===== config.mk =====
export PLATFORM = ihp-sg13g2
export DESIGN_NAME = spi_master_ctrl_flat
export DESIGN_NICKNAME = d
export VERILOG_FILES = /design/src/rtl/spi_master_ctrl_if.sv /design/src/rtl/spi_master_ctrl.sv /design/src/flat_wrapper.sv
export SDC_FILE = /design/constraint.sdc
export NUM_CORES = 1
export LEC_CHECK = 0
export ABC_AREA = 1
export ABC_CLOCK_PERIOD_IN_PS = 1750
export BUFFER_PORTS_ARGS = -buffer_cell sg13g2_buf_4
export CAP_MARGIN = 25
export CORE_UTILIZATION = 50
export CTS_CLUSTER_SIZE = 8
export DETAILED_ROUTE_END_ITERATION = 7
export GPL_TIMING_DRIVEN = 0
export MAX_ROUTING_LAYER = Metal4
export PLACE_DENSITY = 0.74
export SLEW_MARGIN = 20
export SYNTH_ARGS = -nofsm -noshare
export SYNTH_HDL_FRONTEND = slang
export SYNTH_SLANG_ARGS = --single-unit

===== constraint.sdc =====
create_clock -name CLK -period 1.75 [get_ports CLK]
set_clock_uncertainty 0.2 [all_clocks]
set_input_delay 0.175 -clock CLK [delete_from_list [all_inputs] [get_ports CLK]]
set_output_delay 0.175 -clock CLK [all_outputs]
set_load 0.005 [all_outputs]

===== src/rtl/spi_master_ctrl_if.sv =====
// Host/pin bundle for spi_master_ctrl: request/response handshake plus the four SPI pins.
// master = controller side, slave = host/pin side.
interface spi_master_ctrl_if #(
    parameter int DATA_WIDTH = 8
);
    logic                  START;
    logic [DATA_WIDTH-1:0] TX_DATA;
    logic [DATA_WIDTH-1:0] RX_DATA;
    logic                  BUSY;
    logic                  DONE;
    logic                  SCLK;
    logic                  MOSI;
    logic                  MISO;
    logic                  CS_N;

    modport master (
        input  START, TX_DATA, MISO,
        output RX_DATA, BUSY, DONE, SCLK, MOSI, CS_N
    );

    modport slave (
        output START, TX_DATA, MISO,
        input  RX_DATA, BUSY, DONE, SCLK, MOSI, CS_N
    );
endinterface


===== src/rtl/spi_master_ctrl.sv =====
// SPI mode-0 master: one full-duplex DATA_WIDTH-bit transfer per accepted START.
// Define SPI_LSB_FIRST_EN to shift LSB first; default build shifts MSB first.
//
// state | meaning
// IDLE  | CS_N high, waiting for START
// LEAD  | CS_N low, setup time before first SCLK rise
// HIGH  | SCLK high, MISO sampled on entry
// LOW   | SCLK low, next MOSI bit presented on entry
// TRAIL | CS_N hold after last SCLK fall
module spi_master_ctrl #(
    parameter int DATA_WIDTH = 8,
    parameter int CLK_DIV    = 4
) (
    input  logic             CLK,
    input  logic             CLR,
    spi_master_ctrl_if.master bus
);
    localparam logic [2:0] ST_IDLE  = 3'd0;
    localparam logic [2:0] ST_LEAD  = 3'd1;
    localparam logic [2:0] ST_HIGH  = 3'd2;
    localparam logic [2:0] ST_LOW   = 3'd3;
    localparam logic [2:0] ST_TRAIL = 3'd4;

    localparam int CNT_W = (CLK_DIV > 1) ? $clog2(CLK_DIV) : 1;
    localparam int BIT_W = $clog2(DATA_WIDTH);
    localparam logic [CNT_W-1:0] CNT_LAST = CNT_W'(CLK_DIV - 1);
    localparam logic [BIT_W-1:0] BIT_LAST = BIT_W'(DATA_WIDTH - 1);

    logic [2:0]            state_q, state_d;
    logic [CNT_W-1:0]      cnt_q, cnt_d;
    logic [BIT_W-1:0]      bit_q, bit_d;
    logic [DATA_WIDTH-1:0] sh_q, sh_d;
    logic [DATA_WIDTH-1:0] rx_q, rx_d;
    logic                  busy_q, busy_d;
    logic                  done_q, done_d;
    logic                  sclk_q, sclk_d;
    logic                  mosi_q, mosi_d;
    logic                  cs_n_q, cs_n_d;

    logic                  phase_end;
    logic                  first_bit;
    logic                  next_bit;
    logic [DATA_WIDTH-1:0] sh_sampled;

    // One shift register carries both directions: TX bits leave one end as
    // MISO bits enter the other, so after the last rise it holds the RX word.
`ifdef SPI_LSB_FIRST_EN
    assign first_bit  = bus.TX_DATA[0];
    assign next_bit   = sh_q[0];
    assign sh_sampled = {bus.MISO, sh_q[DATA_WIDTH-1:1]};
`else
    assign first_bit  = bus.TX_DATA[DATA_WIDTH-1];
    assign next_bit   = sh_q[DATA_WIDTH-1];
    assign sh_sampled = {sh_q[DATA_WIDTH-2:0], bus.MISO};
`endif

    assign phase_end = (cnt_q == CNT_LAST);

    always_comb begin
        state_d = state_q;
        cnt_d   = cnt_q;
        bit_d   = bit_q;
        sh_d    = sh_q;
        rx_d    = rx_q;
        busy_d  = busy_q;
        done_d  = 1'b0;
        sclk_d  = sclk_q;
        mosi_d  = mosi_q;
        cs_n_d  = cs_n_q;

        if (state_q != ST_IDLE) begin
            cnt_d = phase_end ? '0 : cnt_q + CNT_W'(1);
        end

        case (state_q)
            ST_IDLE: begin
                if (bus.START) begin
                    sh_d    = bus.TX_DATA;
                    mosi_d  = first_bit;
                    cs_n_d  = 1'b0;
                    busy_d  = 1'b1;
                    cnt_d   = '0;
                    bit_d   = '0;
                    state_d = ST_LEAD;
                end
            end
            ST_LEAD, ST_LOW: begin
                if (phase_end) begin
                    sclk_d  = 1'b1;
                    sh_d    = sh_sampled;
                    state_d = ST_HIGH;
                end
            end
            ST_HIGH: begin
                if (phase_end) begin
                    sclk_d = 1'b0;
                    if (bit_q == BIT_LAST) begin
                        state_d = ST_TRAIL;
                    end else begin
                        bit_d   = bit_q + BIT_W'(1);
                        mosi_d  = next_bit;
                        state_d = ST_LOW;
                    end
                end
            end
            ST_TRAIL: begin
                if (phase_end) begin
                    cs_n_d  = 1'b1;
                    rx_d    = sh_q;
                    done_d  = 1'b1;
                    busy_d  = 1'b0;
                    mosi_d  = 1'b0;
                    state_d = ST_IDLE;
                end
            end
            default: begin
                state_d = ST_IDLE;
                cnt_d   = '0;
                bit_d   = '0;
                busy_d  = 1'b0;
                sclk_d  = 1'b0;
                mosi_d  = 1'b0;
                cs_n_d  = 1'b1;
            end
        endcase
    end

    always_ff @(posedge CLK or posedge CLR) begin
        if (CLR) begin
            state_q <= ST_IDLE;
            cnt_q   <= '0;
            bit_q   <= '0;
            sh_q    <= '0;
            rx_q    <= '0;
            busy_q  <= 1'b0;
            done_q  <= 1'b0;
            sclk_q  <= 1'b0;
            mosi_q  <= 1'b0;
            cs_n_q  <= 1'b1;
        end else begin
            state_q <= state_d;
            cnt_q   <= cnt_d;
            bit_q   <= bit_d;
            sh_q    <= sh_d;
            rx_q    <= rx_d;
            busy_q  <= busy_d;
            done_q  <= done_d;
            sclk_q  <= sclk_d;
            mosi_q  <= mosi_d;
            cs_n_q  <= cs_n_d;
        end
    end

    assign bus.RX_DATA = rx_q;
    assign bus.BUSY    = busy_q;
    assign bus.DONE    = done_q;
    assign bus.SCLK    = sclk_q;
    assign bus.MOSI    = mosi_q;
    assign bus.CS_N    = cs_n_q;
endmodule


===== src/flat_wrapper.sv =====
// flat-port wrapper written by rule: the top's interface ports become plain ports
module spi_master_ctrl_flat 
#(
    parameter int DATA_WIDTH = 8,
    parameter int CLK_DIV    = 4
)
  (CLK, CLR, bus_START, bus_TX_DATA, bus_MISO, bus_RX_DATA, bus_BUSY, bus_DONE, bus_SCLK, bus_MOSI, bus_CS_N);
  spi_master_ctrl_if #(.DATA_WIDTH(DATA_WIDTH)) bus_i ();
  input  logic CLK;
  input  logic CLR;
  input wire logic [$bits(bus_i.START)-1:0] bus_START;
  input wire logic [$bits(bus_i.TX_DATA)-1:0] bus_TX_DATA;
  input wire logic [$bits(bus_i.MISO)-1:0] bus_MISO;
  output wire logic [$bits(bus_i.RX_DATA)-1:0] bus_RX_DATA;
  output wire logic [$bits(bus_i.BUSY)-1:0] bus_BUSY;
  output wire logic [$bits(bus_i.DONE)-1:0] bus_DONE;
  output wire logic [$bits(bus_i.SCLK)-1:0] bus_SCLK;
  output wire logic [$bits(bus_i.MOSI)-1:0] bus_MOSI;
  output wire logic [$bits(bus_i.CS_N)-1:0] bus_CS_N;
  assign bus_i.START = bus_START;
  assign bus_i.TX_DATA = bus_TX_DATA;
  assign bus_i.MISO = bus_MISO;
  assign bus_RX_DATA = bus_i.RX_DATA;
  assign bus_BUSY = bus_i.BUSY;
  assign bus_DONE = bus_i.DONE;
  assign bus_SCLK = bus_i.SCLK;
  assign bus_MOSI = bus_i.MOSI;
  assign bus_CS_N = bus_i.CS_N;
  spi_master_ctrl #(.DATA_WIDTH(DATA_WIDTH), .CLK_DIV(CLK_DIV)) u_core (.CLK(CLK), .CLR(CLR), .bus(bus_i));
endmodule

# Word-level counts from Yosys, hierarchy flattened
# Index checks and enable logic that the tools add are counted.
# word_totals
word_cells	72
output_inout_bits	13
in_bits	12
reg_bits	29
# classes
bitwise_logic	4
mux	30
addsub	2
eq_ne	11
reduce_logical	15
# op_table
cell	n
3-bit 2-to-1 mux	8
8-bit 2-to-1 mux	2
8-bit one-hot mux with 2 select lines	1
3-bit one-hot mux with 4 select lines	1
1-bit 2-to-1 mux	9
1-bit one-hot mux with 3 select lines	3
3-bit one-hot mux with 3 select lines	1
3-bit AND reduction	3
4-bit AND reduction	2
3-bit by 2-bit equality test with 1-bit output, second input constant	2
3-bit equality test, second input constant	2
2-bit 2-to-1 mux	3
2-bit by 1-bit != test with 1-bit output, second input constant	3
3-bit OR reduction	2
5-bit AND reduction	1
2-bit != test, second input constant	2
1-bit NOT	4
1-bit one-hot mux with 4 select lines	1
2-bit one-hot mux with 2 select lines	1
2-bit OR reduction	2
4-bit OR reduction	1
3-bit by 1-bit adder with 3-bit output, second input constant	1
3-bit by 1-bit equality test with 1-bit output, second input constant	1
3-bit zero test	1
other kinds (5)	5

# Longest topological paths before layout
# Gate-level depths: netlist (run 1).
# logic_depth
word_depth	5
ltp_mapped	9
depth_no_buf	8

# Worst setup path before layout (run 1)
# OpenSTA, ideal clock, no wires.
# synth_path
kind	reg2reg
startpoint	register u_core.state_q[2]
endpoint	register u_core.sh_q[5]
required_ns	1.424
setup_ns	0.126
arrival_ns	0.765
setup_slack_ns	0.658
period_less_slack_ns	1.092
n_path_buf	1
stages_incl_launch_ff	10
cell_sequence	dfrbpq_1 > inv_2 > nand2_1 > inv_1 > nand2_1 > nand2_2 > nor2_2 > buf_8 > nand2_1 > o21ai_1
# synth_via
elab_chain_cells	4
word_cells_on_any_way	9
cone_classes	eq/ne: 4; mux: 1; reduce/logical: 4
# synth_lines
element	line	text
from (decl)	spi_master_ctrl.sv:29	logic [2:0] state_q, state_d;
from (signal assigned)	spi_master_ctrl.sv:141	state_q <= state_d;
3-bit by 1-bit equality test with 1-bit output or 3-bit by 2-bit equality test with 1-bit output (tied branches)	spi_master_ctrl.sv:75	case (state_q)
2-bit OR reduction	spi_master_ctrl.sv:75	
2-bit by 1-bit != test with 1-bit output (no source line) or 2-bit nonzero test (tied branches)	-	
3-bit AND reduction (no source line)	-	
to (signal assigned)	spi_master_ctrl.sv:133	sh_q <= '0;
to (signal assigned)	spi_master_ctrl.sv:144	sh_q <= sh_d;
to (decl)	spi_master_ctrl.sv:32	logic [DATA_WIDTH-1:0] sh_q, sh_d;
# Parallel ways exist; a longest one is shown, timed or not.
# A chain may end at the register's enable or synchronous reset.

# Worst setup path in the final report (run 1)
# layout_path
startpoint	input bus_START
endpoint	register u_core.sh_q[5]
# layout_via
elab_chain_cells	2
# layout_lines
element	line	text
from (decl)	flat_wrapper.sv:11	input wire logic [$bits(bus_i.START)-1:0] bus_START;
2-bit != test (no source line)	-	
3-bit AND reduction (no source line)	-	
# No other way between the ends.

==> impl_metrics.csv, run 1 <==
group,metric,value,unit
synthesis,syn_area,2570,um2
layout,fin_nets,229,
global_route,grt_max_degree,9,
clock_tree,hold_buffers,5,
setup_path,rrSetupSlack,0.29,ns
clock_tree,h-tree-depth,3,
floorplan,die_h,107,um
global_route,grt_use_total,8.58,%
floorplan,die_area,11400,um2
sta,finalCriticalPeriod,1.52,ns
placement,hpwl,3.35,mm
setup_path,startpoint_type,"input port",
layout,syn_to_final_growth,25.0,%
synthesis,netlist.area_leader.share,55.3,%
global_route,antenna_found_initial,0,
power_and_ir_drop,power_frac_seq,68.7,%
clock_tree,cts_tree,"done",
global_route,grt_pass1_vias,1260,
setup_path,cp.arrival,1.41,ns
power_and_ir_drop,p_comb_share,3.5,%
floorplan,ioPinCount,25,
clock_tree,clkSinkCount,29,
placement,dpl_cell_area,2980,um2
synthesis,netlist_top_cells_area,"dfrbpq_1 55%, nand2_1 11%, o21ai_1 7.4%",
sta,fin_tns_setup,0,ns
power_and_ir_drop,internal-power,1100,uW
synthesis,yosysWarningCount,1,
routing,avgViaCountPerCell,5.45,
routing,vias,1188,
power_and_ir_drop,p_leak,0.122,uW
layout,layout_common_cells,"40 x nand2_1, 33 x buf_4, 29 x dfrbpq_1",
synthesis,synth_cell_type_count,18,
layout,drive_above_1_share,21.1,%
layout,postLayoutCellArea,3210,um2
layout,final_common_cell,"nand2_1",
floorplan,tapCellCount,0,
global_route,grt_overflow,0,
routing,drt-total-wl,4.44,mm
synthesis,synth_area_leader_cell,"dfrbpq_1",
placement,dp_slack,0.300,ns
floorplan,rows,18,
routing,first_iter_violations,54,
setup_path,cp-startpoint,"bus_START",
clock_tree,cts_setup_buffers,0,
synthesis,syn_avg_cell_area,15.3,um2
sta,fanout_violations,0,
status,status,"finished clean",
run,maxCapViolCount,0,
routing,dr.pass1.iters,7,
routing,ant_nets,0,
layout,fillers,252,
setup_path,cp_max_fo,8,
sta,tightest_slew,0.288,ns
setup_path,reg2regPathDepth,9,
sta,timing.hold.ws,0.00662,ns
placement,numPlacedInstances,201,
power_and_ir_drop,swShare,14.6,%
setup_path,r2r_start,"u_core.state_q[2]",
sta,slew_violations,0,
routing,routedWlPerCell,20.4,um
setup_path,crit_path_end_kind,"register",
sta,final.period_utilization,86.6,%
synthesis,synthesis.nets,180,
setup_path,endpoint,"u_core.sh_q[5]",
placement,portBuffers,24,
power_and_ir_drop,powerDensity,400,nW/um2
setup_path,required,1.64,ns
floorplan,core,4830,um2
hold_path,hp-class,"input port to register",
placement,gp_congestion,0.634,
sta,max_freq,660,MHz
synthesis,ys_seq_elements,29,
floorplan,initial_core_util,53.2,%
sta,setup_viol,0,
routing,route.detailed.drc,0,
power_and_ir_drop,clockPowerShare,27.9,%
setup_path,path_class,"input port to register",
hold_path,hp-start,"bus_TX_DATA[7]",
clock_tree,cts-root-buf,"buf_4",
setup_path,r2r_end,"u_core.sh_q[1]",
synthesis,yosysSeqAreaShare,55.3,%
sta,max_slew_margin,88.5,%
layout,diodes,0,
sta,hold_viol_final,0,
clock_tree,cts_resized,0,
clock_tree,clk_pin_slew,0.04,ns
sta,grt_setup_unrepaired,"false",
global_route,grt_pass1_wl,7.32,mm
clock_tree,numCtsBuffers,9,
power_and_ir_drop,irDropWorstVdd,2.43,mV
synthesis,synthCells,168,
power_and_ir_drop,netSwitchingPower,187,uW
layout,fin_cells,218,
clock_tree,clock_latency,0.22,ns
clock_tree,clockBufferDepth,2,
floorplan,die_w,107,um
sta,worst_slack,0.235,ns
## logic make-up (layout without fill, tap and decap cells)
group           Yosys count  in the layout  share of synthesized area [%]
compound gates           34             34                           12.0
xor+xnor                  3              3                           1.69
buf+inv                  25             75                           7.20
flops                    29             29                           55.3
simple gates             77             77                           23.9
## critical path, stage by stage
cell and delay [ns]:
dlygate4sd3_1 0.36, buf_4 0.09, inv_1 0.04, nand3_1 0.10, nand2_2 0.08, nor2_2 0.16
buf_8 0.12, buf_1 0.15, nand2_1 0.08, o21ai_1 0.04
## worst min path at each step
stage          cells past startpoint  slack, ns         endpoint
2_1_floorplan                      2       0.07  u_core.bus.CS_N
3_3_place_gp                       2       0.08  u_core.bus.MOSI
3_5_place_dp                       2       0.08  u_core.bus.CS_N
4_1_cts                            5     0.0007   u_core.sh_q[7]
5_1_grt                            5       0.01   u_core.sh_q[2]
6_report                           5      0.007   u_core.sh_q[7]
## area by class of cell
class | instances | area, um2 | area share, %
sequential | 29 | 1420 | 44.2
buffer | 5 | 74.4 | 2.32
inverter | 20 | 111 | 3.44
clock buffer | 9 | 131 | 4.07
clock inverter | 3 | 16.3 | 0.508
timing repair buffer | 38 | 495 | 15.4
multi-input combinational | 114 | 965 | 30.0
## flip-flops by register name, indices dropped and copies added, names as in the netlist
signal / flops
u_core.bit_q: 3
u_core.bus.BUSY: 1
u_core.bus.CS_N: 1
u_core.bus.DONE: 1
u_core.bus.MOSI: 1
u_core.bus.RX_DATA: 8
u_core.bus.SCLK: 1
u_core.cnt_q: 2
u_core.sh_q: 8
u_core.state_q: 3
## synth_stat cells
library cell and count:
a21oi_1 13, buf_2 3, buf_8 2, dfrbpq_1 29, inv_1 19, inv_2 1
nand2_1 40, nand2_2 3, nand2b_1 4, nand3_1 7, nand3b_1 1, nor2_1 17
nor2_2 3, nor2b_2 1, nor3_1 1, o21ai_1 21, xnor2_1 2, xor2_1 1
## routing by layer
layer   GRT usage [%]  wire [um]
Metal4          0.216        131
Metal3           9.75       1960
Metal5              -          0
Metal2           15.4       2350
## power groups by stage
stage / Sequential (uW) / Combinational (uW) / Clock, uW
3_3_place_gp: 892 / 34.4 / 0
5_1_grt: 882 / 49.4 / 399
2_1_floorplan: 891 / 17.0 / 0
4_1_cts: 882 / 45.3 / 366
6_report: 882 / 44.7 / 358
3_5_place_dp: 892 / 37.9 / 0
## metrics by stage
stage	util (%)	total power, uW
after global placement	60.4	926
after global routing	66.5	1330
after CTS	66.5	1290
after floorplan	-	908
final	66.5	1290
after detailed placement	61.7	930
(Power assumes the default switching activity.)
==> inputs of run 2 (changes only) <==
--- a/config.mk
+++ b/config.mk
@@ -9,12 +9,12 @@
 export ABC_CLOCK_PERIOD_IN_PS = 1750
 export BUFFER_PORTS_ARGS = -buffer_cell sg13g2_buf_4
 export CAP_MARGIN = 25
-export CORE_UTILIZATION = 50
+export CORE_UTILIZATION = 30
 export CTS_CLUSTER_SIZE = 8
 export DETAILED_ROUTE_END_ITERATION = 7
 export GPL_TIMING_DRIVEN = 0
 export MAX_ROUTING_LAYER = Metal4
-export PLACE_DENSITY = 0.74
+export PLACE_DENSITY = 0.48
 export SLEW_MARGIN = 20
 export SYNTH_ARGS = -nofsm -noshare
 export SYNTH_HDL_FRONTEND = slang
==> run 2 against run 1 <==
Non-clock buffer count is the same. Clock power is essentially flat. Sequential power is essentially flat. Die area grew 43%. Final area is the same. Register-to-register slack lost 0.04 ns. Worst hold slack lost 0.0013 ns. Final cell count is the same. Via count grew 1.0%. Combinational power grew 2%.
==> impl_metrics.csv, run 2 (same netlist as run 1, synthesis figures left out) <==
group,metric,value,unit
status,status,"finished clean",
routing,routedWlPerCell,22.3,um
layout,final_core_util,38.4,%
layout,multi_input_area,965,um2
floorplan,rows,24,
sta,grt_setup_unrepaired,"false",
global_route,grt_overflow,0,
setup_path,r2r_start,"u_core.state_q[2]",
clock_tree,cts_resized,0,
power_and_ir_drop,powerDensity,399,nW/um2
layout,final_common_cell,"nand2_1",
clock_tree,cts_tree,"done",
power_and_ir_drop,netSwitchingPower,184,uW
clock_tree,h-tree-depth,3,
global_route,grt_use_total,6.37,%
layout,fin_nets,229,
clock_tree,hold_buffers,5,
placement,gp_congestion,0.598,
global_route,antenna_found_initial,0,
global_route,grt_pass1_vias,1296,
layout,fillers,538,
sta,finalCriticalPeriod,1.53,ns
routing,drt-metal2-wl,2.64,mm
setup_path,crit_path_end_kind,"register",
hold_path,hp-start,"bus_TX_DATA[3]",
run,maxCapViolCount,0,
sta,slew_violations,0,
layout,diodes,0,
global_route,grt_max_degree,9,
power_and_ir_drop,p_leak,0.339,uW
routing,vias,1200,
clock_tree,clock_latency,0.22,ns
power_and_ir_drop,p_comb_share,3.6,%
layout,drive_above_1_share,21.1,%
sta,fin_tns_setup,0,ns
floorplan,die_w,128,um
setup_path,required,1.64,ns
floorplan,tapCellCount,0,
placement,hpwl,3.67,mm
sta,max_freq,655,MHz
setup_path,worstPathCellList,"dlygate4sd3_1 > buf_4 > inv_1 > nand3_1 > nand2_2 > nor2_2 > buf_8 > buf_1 > nand2_1 > o21ai_1",
setup_path,cp.arrival,1.41,ns
power_and_ir_drop,internal-power,1100,uW
setup_path,cp-startpoint,"bus_START",
floorplan,die_h,128,um
clock_tree,numCtsBuffers,9,
routing,wl_metal3,2.16,mm
floorplan,die_area,16300,um2
power_and_ir_drop,swShare,14.4,%
floorplan,core,8360,um2
layout,syn_to_final_growth,25.0,%
sta,fanout_violations,0,
setup_path,cp.buffers_inverters,5,
global_route,grt_pass1_wl,7.91,mm
routing,first_iter_violations,82,
setup_path,path_class,"input port to register",
hold_path,hp-class,"input port to register",
clock_tree,clkSinkCount,29,
power_and_ir_drop,power_frac_seq,68.8,%
routing,avgViaCountPerCell,5.50,
sta,final.period_utilization,87.3,%
sta,hold_viol_final,0,
clock_tree,clockBufferDepth,2,
clock_tree,cts-root-buf,"buf_4",
routing,drt-total-wl,4.86,mm
routing,ant_nets,0,
clock_tree,clk_pin_slew,0.04,ns
power_and_ir_drop,irDropWorstVdd,4.34,mV
routing,route.detailed.drc,0,
layout,layout_common_cells,"40 x nand2_1, 33 x buf_4, 29 x dfrbpq_1",
sta,setup_viol,0,
sta,max_slew_margin,88.8,%
setup_path,slowest_stage,"dlygate4sd3_1",
setup_path,slowest_delay,0.36,ns
clock_tree,cts_setup_buffers,0,
setup_path,startpoint_type,"input port",
floorplan,initial_core_util,30.8,%
sta,tightest_slew,0.280,ns
layout,regArea,1420,um2
power_and_ir_drop,clockPowerShare,27.7,%
placement,portBuffers,24,
floorplan,ioPinCount,25,
routing,wl_metal4,58,um
setup_path,critPathTopFamily,"buffers and inverters",
setup_path,cp_max_fo,8,
routing,dr.pass1.iters,4,
-- run 2: cell counts in the layout (fill, tap and decap cells not counted) --
No cell type changed its count.
-- run 2: final cells by class --
type / instances / area share (%)
Sequential cell: 29 / 44.2
Inverter: 20 / 3.44
Timing Repair Buffer: 38 / 15.4
Buffer: 5 / 2.32
Clock buffer: 9 / 4.07
Multi-Input combinational cell: 114 / 30.0
Clock inverter: 3 / 0.508
-- run 2: worst paths after layout --
path,end,cells after the start,slack [ns]
setup / recovery,u_core.sh_q[6],10,0.22
min in group asynchronous,u_core.sh_q[4],3,0.11
hold / removal,u_core.sh_q[3],5,0.005
hold reg to reg,u_core.bus.CS_N,2,0.09
max in group asynchronous,u_core.bus.RX_DATA[5],5,0.65
setup reg to reg,u_core.sh_q[6],9,0.25
-- run 2: worst min-delay path: cells and delay by family --
kind	cells	cell delay [ns]
buffers and inverters	1	0.06
AO/OA/AOI/OAI	2	0.08
AND/OR/NAND/NOR	2	0.07
-- run 2: power by group through the flow --
stage / sequential, uW / combinational (uW) / clock, uW
CTS: 882 / 46.1 / 369
detailed placement: 891 / 38.7 / 0
floorplan: 891 / 17.0 / 0
global route: 882 / 50.1 / 398
global placement: 892 / 35.3 / 0
finish: 882 / 45.6 / 355
-- run 2: layer usage --
| metal | GRT usage, % | share of wire [%] |
|---|---|---|
| Metal2 | 11.7 | 54 |
| Metal3 | 7.18 | 44 |
| Metal4 | 0 | 1.2 |
| Metal5 | - | 0 |
-- run 2: metrics by stage --
step	instances	hold WS (ns)	setup WS (ns)	area (um2)	total power, uW
floorplan	168	0.0659	0.658	2570	908
detailed placement	201	0.0811	0.256	2980	930
finish	218	0.00534	0.223	3210	1280
global placement	192	0.0755	0.377	2920	927
global route	218	0.00660	0.128	3210	1330
CTS	218	0.000125	0.230	3210	1300
==> inputs of run 3 (changes only) <==
--- a/config.mk
+++ b/config.mk
@@ -7,15 +7,15 @@
 export LEC_CHECK = 0
 export ABC_AREA = 1
 export ABC_CLOCK_PERIOD_IN_PS = 1750
-export BUFFER_PORTS_ARGS = -buffer_cell sg13g2_buf_4
 export CAP_MARGIN = 25
 export CORE_UTILIZATION = 30
 export CTS_CLUSTER_SIZE = 8
 export DETAILED_ROUTE_END_ITERATION = 7
+export DONT_BUFFER_PORTS = 1
 export GPL_TIMING_DRIVEN = 0
 export MAX_ROUTING_LAYER = Metal4
-export PLACE_DENSITY = 0.48
-export SLEW_MARGIN = 20
+export PLACE_DENSITY = 0.45
+export SLEW_MARGIN = 5
 export SYNTH_ARGS = -nofsm -noshare
 export SYNTH_HDL_FRONTEND = slang
 export SYNTH_SLANG_ARGS = --single-unit
==> run 3 against run 2 <==
Die area unchanged. Non-clock buffer count decreased by 19. Critical path depth decreased by 1. Sequential share of layout area increased by 3.9 points. Critical path type is now register to register. Sequential cell count unchanged. Critical endpoint is now u_core.sh_q[1].
==> impl_metrics.csv, run 3 (same netlist as run 1, synthesis figures left out) <==
group,metric,value,unit
clock_tree,cts_setup_buffers,0,
placement,portBuffers,0,
routing,vias,1151,
clock_tree,h-tree-depth,3,
routing,drt-total-wl,4.81,mm
routing,first_iter_violations,103,
global_route,grt_use_total,6.28,%
setup_path,cp.arrival,1.40,ns
floorplan,die_area,16300,um2
clock_tree,cts-root-buf,"buf_4",
power_and_ir_drop,p_leak,0.350,uW
clock_tree,clkSinkCount,29,
floorplan,die_w,128,um
routing,top_layer,"Metal4",
floorplan,initial_core_util,30.8,%
sta,tightest_slew,0.299,ns
floorplan,rows,24,
global_route,grt_pass1_vias,1222,
floorplan,ioPinCount,25,
layout,final_common_cell,"nand2_1",
routing,wl_metal4,42,um
setup_path,startpoint_type,"register",
sta,fin_tns_setup,0,ns
floorplan,core,8360,um2
global_route,grt_max_degree,9,
placement,gp_congestion,0.605,
clock_tree,clk_pin_slew,0.04,ns
clock_tree,clockBufferDepth,2,
sta,final.period_utilization,86.9,%
setup_path,crit_path_end_kind,"register",
sta,setup_viol,0,
clock_tree,clock_latency,0.21,ns
power_and_ir_drop,irDropWorstVdd,2.63,mV
setup_path,path_class,"register to register",
layout,layout_common_cells,"40 x nand2_1, 29 x dfrbpq_1, 22 x inv_1",
floorplan,tapCellCount,0,
sta,grt_setup_unrepaired,"false",
routing,drt-metal2-wl,2.56,mm
sta,finalCriticalPeriod,1.52,ns
sta,max_slew_margin,88.1,%
placement,hpwl,3.67,mm
global_route,grt_overflow,0,
layout,diodes,0,
sta,max_freq,658,MHz
hold_path,hp-class,"register to register",
floorplan,die_h,128,um
routing,avgViaCountPerCell,5.78,
layout,fin_nets,210,
clock_tree,numCtsBuffers,9,
global_route,grt_pass1_wl,7.79,mm
sta,hold_viol_final,0,
clock_tree,cts_tree,"done",
routing,wl_metal3,2.20,mm
setup_path,cp_max_fo,8,
layout,syn_to_final_growth,15.0,%
run,maxCapViolCount,0,
layout,drive_above_1_share,11.1,%
routing,ant_nets,0,
routing,routedWlPerCell,24.2,um
power_and_ir_drop,p_total,1280,uW
routing,dr.pass1.iters,4,
sta,fanout_violations,0,
global_route,antenna_found_initial,0,
setup_path,required,1.63,ns
routing,route.detailed.drc,0,
status,status,"finished clean",
sta,slew_violations,0,
power_and_ir_drop,powerDensity,432,nW/um2
run 3: changes by cell type in the layout (fill, tap and decap cells not counted):
| cell | previous run | this run |
|---|---|---|
| buf_1 | 9 | 8 |
| buf_4 | 33 | 9 |
| dlygate4sd3_1 | 5 | 11 |
run 3: final cells by class:
type                       count  area (um2)
multi-input combinational    114         965
inverter                      20         111
clock inverter                 3        16.3
clock buffer                   9         131
buffer                         5        74.4
fill                         557        5410
sequential                    29        1420
timing repair buffer          19         238
run 3: layer usage:
layer | vias to the layer above | GRT usage (%)
Metal2 | 519 | 11.4
Metal5 | - | -
Metal1 | 622 | -
Metal3 | 10 | 7.16
Metal4 | 0 | 0
run 3: timing repair:
item                                   CTS  global route
endpoints found under the hold margin   14             0
hold buffers                            11             0
resized for setup                        0             0
run 3: final timing paths:
path / start / endpoint / slack, ns / cells after the start
max: u_core.state_q[2] / u_core.sh_q[1] / 0.23 / 9
min: u_core.bus.CS_N / u_core.bus.CS_N / 0.09 / 2
max reg2reg: u_core.state_q[2] / u_core.sh_q[1] / 0.23 / 9
min reg2reg: u_core.bus.CS_N / u_core.bus.CS_N / 0.09 / 2
max in group asynchronous: CLR / u_core.bus.RX_DATA[5] / 0.48 / 4
min in group asynchronous: CLR / u_core.sh_q[5] / 0.31 / 2
run 3: stage by stage:
stage                     hold WS (ns)  std cells  util (%)  setup slack [ns]  cell area, um2
after floorplan                 0.0659        168         -             0.658            2570
after global placement          0.0765        168      30.8             0.454            2570
after detailed placement        0.0814        176      31.4             0.214            2630
after CTS                       0.0919        199      35.4             0.203            2960
after global routing             0.108        199      35.4            0.0673            2960
final                           0.0890        199      35.4             0.230            2960
run 3: report_power, final:
| part | internal, uW | total, uW | switching [uW] |
|---|---|---|---|
| Combinational | 19.9 | 39.5 | 19.6 |
| Clock | 193 | 355 | 162 |
| Sequential | 881 | 882 | 1.19 |
| Total | 1090 | 1280 | 183 |
run 3: critical path: stages, from the launching register on:
cell	delay [ns]
dfrbpq_1	0.23
inv_2	0.06
nand2_1	0.07
buf_2	0.10
buf_1	0.15
buf_2	0.14
buf_1	0.18
o21ai_1	0.14
nand2_1	0.08
o21ai_1	0.05
